[src/rtl/clock_divider_bank_pkg.sv]
// rtl/clock_divider_bank_pkg.sv - shared constants and width helper for the game clock dividers
package clock_divider_pkg;

    localparam int CLK_HZ       = 100_000_000;
    localparam int HALF_1K_DEF  = 50_000;
    localparam int HALF_25_DEF  = 2_000_000;
    localparam int HALF_2P5_DEF = 20_000_000;

    function automatic int cnt_width(input int n);
        int w;
        w = $clog2(n);
        return (w < 1) ? 1 : w;
    endfunction

endpackage

[src/rtl/clock_divider_bank_toggle_divider.sv]
// rtl/clock_divider_bank_toggle_divider.sv - half-period counter plus toggle flop; tick port with DIV_STROBE_EN
module toggle_divider
    import clock_divider_pkg::*;
#(
    parameter int HALF = 2
) (
    input  logic clk,
    input  logic reset,
`ifdef DIV_STROBE_EN
    output logic tick,
`endif
    output logic out
);

    localparam int            W    = cnt_width(HALF);
    localparam logic [W-1:0]  LAST = W'(HALF - 1);

    logic [W-1:0] cnt_q, cnt_d;
    logic         out_q, out_d;
    logic         wrap;

    always_comb begin
        wrap  = (cnt_q == LAST);
        cnt_d = cnt_q + 1'b1;
        out_d = out_q;
        if (wrap) begin
            cnt_d = '0;
            out_d = ~out_q;
        end
    end

    always_ff @(posedge clk) begin
        if (reset) begin
            cnt_q <= '0;
            out_q <= 1'b0;
        end else begin
            cnt_q <= cnt_d;
            out_q <= out_d;
        end
    end

    assign out = out_q;

`ifdef DIV_STROBE_EN
    logic tick_q, tick_d;

    // Strobe lands on the same edge the output goes 0->1.
    always_comb begin
        tick_d = wrap && !out_q;
    end

    always_ff @(posedge clk) begin
        if (reset) begin
            tick_q <= 1'b0;
        end else begin
            tick_q <= tick_d;
        end
    end

    assign tick = tick_q;
`endif

endmodule

[src/rtl/clock_divider_bank.sv]
// rtl/clock_divider_bank.sv - 1000 Hz / 25 Hz / 2.5 Hz game clocks from 100 MHz; tick strobes with DIV_STROBE_EN
module clock_divider_bank
    import clock_divider_pkg::*;
#(
    parameter int HALF_1K  = HALF_1K_DEF,
    parameter int HALF_25  = HALF_25_DEF,
    parameter int HALF_2P5 = HALF_2P5_DEF
) (
    input  logic clk,
    input  logic reset,
`ifdef DIV_STROBE_EN
    output logic tick_1000hz,
    output logic tick_25hz,
    output logic tick_2p5hz,
`endif
    output logic clk_1000hz,
    output logic clk_25hz,
    output logic clk_2p5hz
);

    toggle_divider #(.HALF(HALF_1K)) u_div_1k (
        .clk   (clk),
        .reset (reset),
`ifdef DIV_STROBE_EN
        .tick  (tick_1000hz),
`endif
        .out   (clk_1000hz)
    );

    toggle_divider #(.HALF(HALF_25)) u_div_25 (
        .clk   (clk),
        .reset (reset),
`ifdef DIV_STROBE_EN
        .tick  (tick_25hz),
`endif
        .out   (clk_25hz)
    );

    toggle_divider #(.HALF(HALF_2P5)) u_div_2p5 (
        .clk   (clk),
        .reset (reset),
`ifdef DIV_STROBE_EN
        .tick  (tick_2p5hz),
`endif
        .out   (clk_2p5hz)
    );

endmodule

[config.mk]
export PLATFORM = asap7
export DESIGN_NAME = clock_divider_bank
export DESIGN_NICKNAME = d
export VERILOG_FILES = /design/src/rtl/clock_divider_bank_pkg.sv /design/src/rtl/clock_divider_bank_toggle_divider.sv /design/src/rtl/clock_divider_bank.sv
export SDC_FILE = /design/constraint.sdc
export NUM_CORES = 1
export LEC_CHECK = 0
export ABC_AREA = 1
export BUFFER_PORTS_ARGS = -buffer_cell BUFx2_ASAP7_75t_R
export CAP_MARGIN = 20
export CORE_ASPECT_RATIO = 0.8
export CORE_UTILIZATION = 44
export CORNER = TC
export DETAILED_ROUTE_END_ITERATION = 8
export HOLD_SLACK_MARGIN = 5.0
export MAX_ROUTING_LAYER = M5
export PLACE_DENSITY = 0.63
export SLEW_MARGIN = 20
export SYNTH_ARGS = -nofsm -noshare
export SYNTH_HDL_FRONTEND = slang
export SYNTH_HIERARCHICAL = 1
export SYNTH_MINIMUM_KEEP_SIZE = 0
export SYNTH_SLANG_ARGS = --single-unit
[constraint.sdc]
# times in ps, capacitances in fF
create_clock -name clk -period 260 [get_ports clk]
set_input_delay 52 -clock clk [delete_from_list [all_inputs] [get_ports clk]]
set_output_delay 52 -clock clk [all_outputs]
set_load 2 [all_outputs]
* Word-level counts from Yosys, hierarchy flattened
Cells that the tools add are included.
** Word-level totals
- Input bits :: 2
- Flip-flop bits (word level) :: 65
- Logic and storage cells :: 18
- Output and inout port bits :: 3
** Cells by class
- Eq/ne operators :: 3
- Reduce and logical (&&, ||, !) cells :: 3
- Bitwise gates (word level) :: 3
- Add/subtract/negate cells :: 3
** Operator list (number)
- $add 25x1->25 const B :: 1
- $eq 25x25->1 const B :: 1
- $add 21x1->21 const B :: 1
- $eq 21x21->1 const B :: 1
- $add 16x1->16 const B :: 1
- $eq 16x16->1 const B :: 1
- $reduce_or 2->1 :: 3
- $not 1->1 :: 3

* Logic depth before layout (Yosys ltp)
Gate-level depths: netlist of run 1.
- Depth after elaboration :: 2
- Depth in mapped cells :: 8
- Depth with buffers taken out :: 7

* Hierarchy
The synthesis of run 1 kept the hierarchy.
** Modules (own cells, without submodules)
- toggle_divider at u_div_2p5 :: times used 1, cells an instance 192, area each 23.882 um^2, sequential area each 7.582 um^2
- toggle_divider at u_div_25 :: times used 1, cells an instance 140, area each 19.158 um^2, sequential area each 6.415 um^2
- toggle_divider at u_div_1k :: times used 1, cells an instance 140, area each 16.752 um^2, sequential area each 4.957 um^2

* Least setup slack after synthesis of run 1
Ideal clock, no wire load.
- Path type :: flip-flop to flip-flop
- Start :: register u_div_2p5.cnt_q[11]
- End :: register u_div_2p5.cnt_q[12]
- Period minus slack after synthesis :: 254.8 ps
- Setup time :: 20.8 ps
- Arrival time :: 234.0 ps
- Buffers on the path :: 1
- Cell stages (with the launch flop) :: 8
- Data required time :: 239.2 ps
- Path slack :: 5.2 ps
- Cell sequence :: DFFHQNx1 > NOR2x1 > NAND3x1 > INVx1 > NAND2x2 > OAI21x1 > BUFx6f > AOI21x1
** On the way
- Cells in the longest elaborated chain, start to end :: 2
- Elaborated cells between the ends (all ways) :: 3
- Classes of those cells :: add/sub (1); eq/ne (1); reduce/logical (1)
** Ends and longest elaborated chain
- start, declared :: line clock_divider_bank_toggle_divider.sv:18 : logic [W-1:0] cnt_q, cnt_d;
- start signal, assigned :: line clock_divider_bank_toggle_divider.sv:37 : cnt_q <= cnt_d;
- branches (longest 2 deep; another with $add 25x1->25)
Several ways; the timed one is not identified.
A chain may end at the register's enable or synchronous reset.

* Worst setup path after layout of run 1
- Start :: register u_div_25.cnt_q[0]
- End :: register u_div_25.cnt_q[18]
** On the way
- Cells in the longest elaborated chain, start to end :: 2
- Elaborated cells between the ends (all ways) :: 3
- Classes of those cells :: add/sub (1); eq/ne (1); reduce/logical (1)
** Ends and longest elaborated chain (line)
- start, declared :: clock_divider_bank_toggle_divider.sv:18
- start signal, assigned :: clock_divider_bank_toggle_divider.sv:37
- branches (longest 2 deep; another with $add 21x1->21)
Several ways; the timed one is not identified.

==> impl_metrics.csv, run 1 <==
group,metric,value,unit
pwr,power.density,9370,nW/µm²
worst_setup_path,cp-start-kind,"flop",
timing,rsz0062_at_grt,"no",
synth,ys_seq_area_share,31.7,%
synth,synth_fa_ha_area_share,0,%
place,place_hpwl,643,µm
synth,avgSynthCellArea,0.127,µm²
routing,antenna_left,0,
place,port_buffers,4,
worst_setup_path,endpoint,"u_div_25/cnt_q[18]",
worst_setup_path,r2r_setup_slack,9,ps
clock_network,cts_tree,"built",
global_routing,grt_pass1_vias,3352,
worst_setup_path,crit_path_cell_trace,"NOR2x2 > NAND2x2 > NOR2x1 > NAND2x1 > BUFx3 > NOR2x1 > NAND2x1 > AOI21x1",
floorplanning,fp.dieArea,187,µm²
worst_setup_path,reg2regPathDepth,8,
job,maxCapViolations,0,
worst_setup_path,cp.depth,8,
synth,synthXorXnorAreaFrac,8.85,%
worst_setup_path,worstReg2RegStart,"u_div_25/cnt_q[0]",
worst_setup_path,cp_max_fo,6,
synth,synth_warnings,35,
clock_network,cts-root-buf,"BUFx4",
clock_network,clock_sinks,65,
global_routing,overflow,0,
timing,worstMarginPinSlew,73.2,ps
synth,synth_async_sr_flop_share,0,%
finish,antenna_cells,0,
routing,drt-pass1-iter-count,3,
floorplanning,start_util,45.0,%
finish,drive_gt1_share,23.2,%
clock_network,clock_tree.buffer_depth,2,
worst_setup_path,crit_start,"u_div_25/cnt_q[0]",
synth,synth_cells,472,
worst_setup_path,path_buf_inv,1,
synth,synth.area.top_cells,"DFFHQNx1 (32%), NOR2x1 (18%), NAND2x1 (9.4%)",
timing,setup_viol,0,
timing,tns,0,ps
floorplanning,die-width,15.0,µm
finish,area_growth,10.7,%
clock_network,htree_levels,3,
synth,synth_comb_area_leader,"simple AND/OR/NAND/NOR gates",
finish,fin_nets,510,
clock_network,numCtsBuffers,9,
worst_setup_path,worst_path_max_delay_cell,"DFFHQNx1",
worst_setup_path,critPathMaxStageDelay,69,ps
worst_setup_path,cp_data_required_time,317,ps
worst_setup_path,cp.arrival,308,ps
worst_setup_path,critPathTopFamily,"simple AND/OR/NAND/NOR gates",
timing,slew_headroom,77.1,%
routing,wirelength,815,µm
floorplanning,io_pins,5,
timing,fin_crit,251,ps
synth,yosysUniqueCellTypes,25,
synth,synth_area,59.8,µm²
run_status,status,"complete, no violations",
floorplanning,core,133,µm²
global_routing,grt.total_usage,7.89,%
place,place.gp.congestion,0.569,
worst_setup_path,worstReg2RegEnd,"u_div_25/cnt_q[18]",
clock_network,clk_latency,64,ps
timing,slew_viol_final,0,
floorplanning,rows,38,
routing,post_drt_wl_per_cell,1.38,µm
synth,synth_common_cells,"NOR2x1 (124), DFFHQNx1 (65), NAND2x1 (64)",
routing,vias,3409,
global_routing,grt_pass1_wl,1450,µm
synth,yosys.area_share.simple,41.5,%
synth,synth-seq-cells,65,
pwr,ir_worst_vdd,2810,µV
pwr,leakagePower,0.0577,µW
finish,fillers,693,
synth,syn_nets,474,
worst_setup_path,end_kind,"flop",
routing,drc,0,
timing,fin_crit_sh,96.6,%
hold_path,hp-class,"input pin to flop",
floorplanning,die_h,12.4,µm
routing,vias_per_cell,5.79,
timing,hold_viol,0,
finish,seqCellArea,19.0,µm²
finish,post-route-util,49.8,%
synth,synth_compound_area_share,11.0,%
synth,synth.most_common_cell,"NOR2x1",
finish,multi_input_area,36.7,µm²
routing,first_iter_violations,29,
worst_setup_path,criticalPathCategory,"flop to flop",
timing,max_freq,3980,MHz
timing,fin_worst_skew,4.96,ps
global_routing,grt_start_max_net_pins,17,
synth,yosysTopAreaCell,"DFFHQNx1",
synth,synth_ff_type,"DFFHQNx1",
clock_network,clk_pin_slew,22,ps
synth,yosysTopAreaCellShare,31.7,%
how the worst min path moves through the flow:
stage	end	cells after the start	slack [ps]	from
after global routing	u_div_1k/out	3	20	reset
final	u_div_1k/out	3	23	reset
after global placement	u_div_2p5/cnt_q[24]	2	65	u_div_2p5/cnt_q[24]
after detailed placement	u_div_2p5/cnt_q[24]	2	65	u_div_2p5/cnt_q[24]
after CTS	u_div_1k/out	2	6	reset
after floorplan	u_div_1k/out	1	47	reset
area by class of cell:
type / instances / share of cell area, %
clock buffer: 15 / 3.61
clock inverter: 1 / 0.110
inverter: 54 / 3.64
multi-input combinational: 340 / 55.5
sequential: 65 / 28.6
tap: 76 / 3.35
timing repair buffer: 38 / 5.18
per-stage QoR:
step           power (µW)  instances  hold WS, ps  setup slack (ps)  cell area, µm²
2_1_floorplan         339        472         46.7              5.19            59.8
3_3_place_gp          339        572         65.3              13.9            63.6
3_5_place_dp          340        572         65.1              9.70            63.6
4_1_cts               627        588         6.03              9.56            66.1
5_1_grt               637        589         20.0              1.96            66.2
6_report              620        589         23.2              8.92            66.2
layout by cell type, fill, tap and decap left out, types with 3 or more instances in the layout:
cell,netlist,layout
NAND2x2,5,5
NAND3x1,26,26
XOR2x2,20,20
NOR2x1,124,124
AND2x2,15,15
NOR3x1,4,4
AO21x1,6,6
XNOR2x2,13,13
NOR2x2,6,6
AND3x1,4,4
OAI21x1,21,21
NAND2x1,64,64
BUFx3,5,30
BUFx4,0,9
INVx1,52,52
DFFHQNx1,65,65
BUFx2,3,6
AOI21x1,26,26
BUFx6f,2,3
repair_timing:
item	CTS	global route
gates resized for setup	0	0
hold buffers	0	1
setup buffers	0	0
endpoints found under the hold margin	0	2
power breakdown:
group / switching (µW) / leakage, µW / internal, µW
Sequential: 4.43 / 0.0143 / 299
Combinational: 13.8 / 0.0401 / 10.2
Clock: 110 / 0.00340 / 182
Total: 128 / 0.0577 / 491
state kept, by name (all words and copies together) (netlist names):
register         cells
u_div_2p5/cnt_q     25
u_div_25/cnt_q      21
u_div_1k/cnt_q      16
u_div_1k/out         1
u_div_25/out         1
u_div_2p5/out        1
metal layers:
metal	global-route usage (%)	wire length, µm	up-vias
M7	-	0	-
M2	14.3	392	1811
M3	11.2	373	63
M1	-	-	1521
M5	1.58	14	0
M6	-	0	0
M4	2.53	36	14
worst min-delay path: stages:
cell	delay [ps]
BUFx2	13
BUFx2	25
AOI21x1	11
cell families (layout without fill, tap and decap cells):
family | Yosys count | count (layout)
simple gates | 251 | 251
buf+inv | 67 | 108
flops | 65 | 65
compound gates | 56 | 56
xor+xnor | 33 | 33
Note: power is estimated with default switching activity, not from simulation.
==> run 2: changes to the inputs <==
--- a/config.mk
+++ b/config.mk
@@ -10,3 +10,2 @@
 export CAP_MARGIN = 20
-export CORE_ASPECT_RATIO = 0.8
 export CORE_UTILIZATION = 44
==> constraint.sdc (replaced) <==
# times in ps, capacitances in fF
create_clock -name clk -period 260 [get_ports clk]
set_input_delay 78 -clock clk [delete_from_list [all_inputs] [get_ports clk]]
set_output_delay 78 -clock clk [all_outputs]
set_load 2 [all_outputs]
==> impl_metrics.csv, run 2 (synthesized netlist as in run 1, its figures left out) <==
group,metric,value,unit
run_status,status,"complete, no violations",
floorplanning,die-width,13.7,µm
timing,tns,0,ps
global_routing,grt.total_usage,8.09,%
finish,drive_gt1_share,24.4,%
clock_network,clk_pin_slew,22,ps
finish,post-route-util,50.7,%
routing,drc,0,
timing,fin_crit_sh,94.8,%
routing,vias_per_cell,5.68,
pwr,leakagePower,0.0588,µW
timing,fin_crit,246,ps
clock_network,clock_tree.buffer_depth,2,
floorplanning,io_pins,5,
pwr,p_total,569,µW
routing,post_drt_wl_per_cell,1.37,µm
clock_network,numCtsBuffers,9,
timing,fin_worst_skew,4.49,ps
finish,antenna_cells,0,
floorplanning,fp.dieArea,187,µm²
worst_setup_path,critPathMaxStageDelay,57,ps
timing,hold_viol,0,
timing,slew_headroom,75.9,%
routing,wl_m2,362,µm
job,maxCapViolations,0,
place,place.gp.congestion,0.524,
finish,regMostFlops,"u_div_2p5/cnt_q",
clock_network,clock_sinks,65,
routing,drt-pass1-iter-count,3,
finish,fin_nets,519,
routing,vias,3437,
routing,antenna_left,0,
floorplanning,core,132,µm²
timing,max_freq,4060,MHz
global_routing,grt_pass1_vias,3411,
place,place_hpwl,664,µm
floorplanning,rows,42,
worst_setup_path,cp_data_required_time,182,ps
timing,slew_viol_final,0,
global_routing,grt_pass1_wl,1470,µm
floorplanning,start_util,45.4,%
routing,wirelength,831,µm
global_routing,overflow,0,
worst_setup_path,cp_max_fo,2,
finish,final_common_cell,"NOR2x1",
timing,rsz0062_at_grt,"no",
routing,m3_length,423,µm
floorplanning,die_h,13.7,µm
clock_network,cts-root-buf,"BUFx4",
routing,wl_m4,28,µm
routing,first_iter_violations,65,
pwr,ir_worst_vdd,2850,µV
finish,largest_reg_flops,25,
global_routing,grt_start_max_net_pins,12,
worst_setup_path,cp.arrival,168,ps
timing,setup_viol,0,
clock_network,cts-resized-gates,0,
finish,area_growth,11.7,%
finish,fillers,698,
finish,multi_input_area,36.7,µm²
worst_setup_path,end_kind,"output pin",
clock_network,clk_latency,63,ps
finish,layout_common_cells,"NOR2x1 (124), DFFHQNx1 (65), NAND2x1 (64)",
worst_setup_path,cp-start-kind,"flop",
timing,worstMarginPinSlew,77.3,ps
finish,seqCellArea,19.0,µm²
clock_network,cts_tree,"built",
place,port_buffers,4,
worst_setup_path,criticalPathCategory,"flop to output pin",
finish,reg_top3,"u_div_2p5/cnt_q x25, u_div_25/cnt_q x21, u_div_1k/cnt_q x16",
worst_setup_path,crit_path_cell_trace,"INVx1 > BUFx2",
clock_network,htree_levels,3,
worst_setup_path,worst_path_max_delay_cell,"DFFHQNx1",
clock_network,post-cts-setup-buffers,0,
clock_network,hold_buffers,0,
hold_path,hp-class,"input pin to flop",
pwr,power.density,8520,nW/µm²
-- run 2: cell types whose count changed in the layout (fill, tap and decap cells not counted), sizes merged --
| cell | change |
|---|---|
| BUF | +9 |
| INV | -1 |
-- run 2: worst max-delay path: cells and delay by family, from the launching register on --
kind | cells | cell delay, ps
flops | 1 | 57
buf+inv | 2 | 48
-- run 2: stage by stage --
| stage | instances | area, µm² | hold slack, ps | setup WS, ps |
|---|---|---|---|---|
| after detailed placement | 587 | 64.6 | 65.3 | 9.53 |
| after global placement | 587 | 64.6 | 65.5 | 11.8 |
| final | 605 | 66.8 | 33.6 | 13.6 |
| after CTS | 602 | 66.5 | 31.4 | 4.96 |
| after global routing | 605 | 66.8 | 30.5 | 2.09 |
| after floorplan | 472 | 59.8 | 63.6 | 5.19 |
-- run 2: layer usage --
| metal | vias up | track usage, % | share of wire (%) |
|---|---|---|---|
| M7 | - | - | 0 |
| M6 | 0 | - | 0 |
| M5 | 0 | 1.93 | 1.9 |
| M4 | 14 | 2.13 | 3.4 |
| M3 | 51 | 12.9 | 51 |
| M2 | 1834 | 13.2 | 44 |
| M1 | 1538 | - | - |
-- run 2: cell type report --
type                            instances  share of cell area, %
Timing Repair Buffer                   47                   6.51
Clock buffer                           15                   2.88
Sequential cell                        65                   28.4
Inverter                               54                   3.60
Tap cell                               84                   3.67
Multi-Input combinational cell        340                   55.0
-- run 2: final timing paths --
| check | startpoint | to | slack [ps] | depth (start not counted) |
|---|---|---|---|---|
| setup / recovery | u_div_2p5/out | clk_2p5hz | 14 | 2 |
| hold / removal | reset | u_div_2p5/out | 34 | 2 |
| setup reg to reg | u_div_25/cnt_q[0] | u_div_25/cnt_q[18] | 15 | 8 |
| hold reg to reg | u_div_2p5/cnt_q[24] | u_div_2p5/cnt_q[24] | 65 | 2 |
-- run 2: report_power, final --
part | internal (µW) | total, µW | switching [µW]
Combinational | 11.1 | 25.1 | 14.0
Clock | 137 | 240 | 103
Sequential | 299 | 303 | 4.34
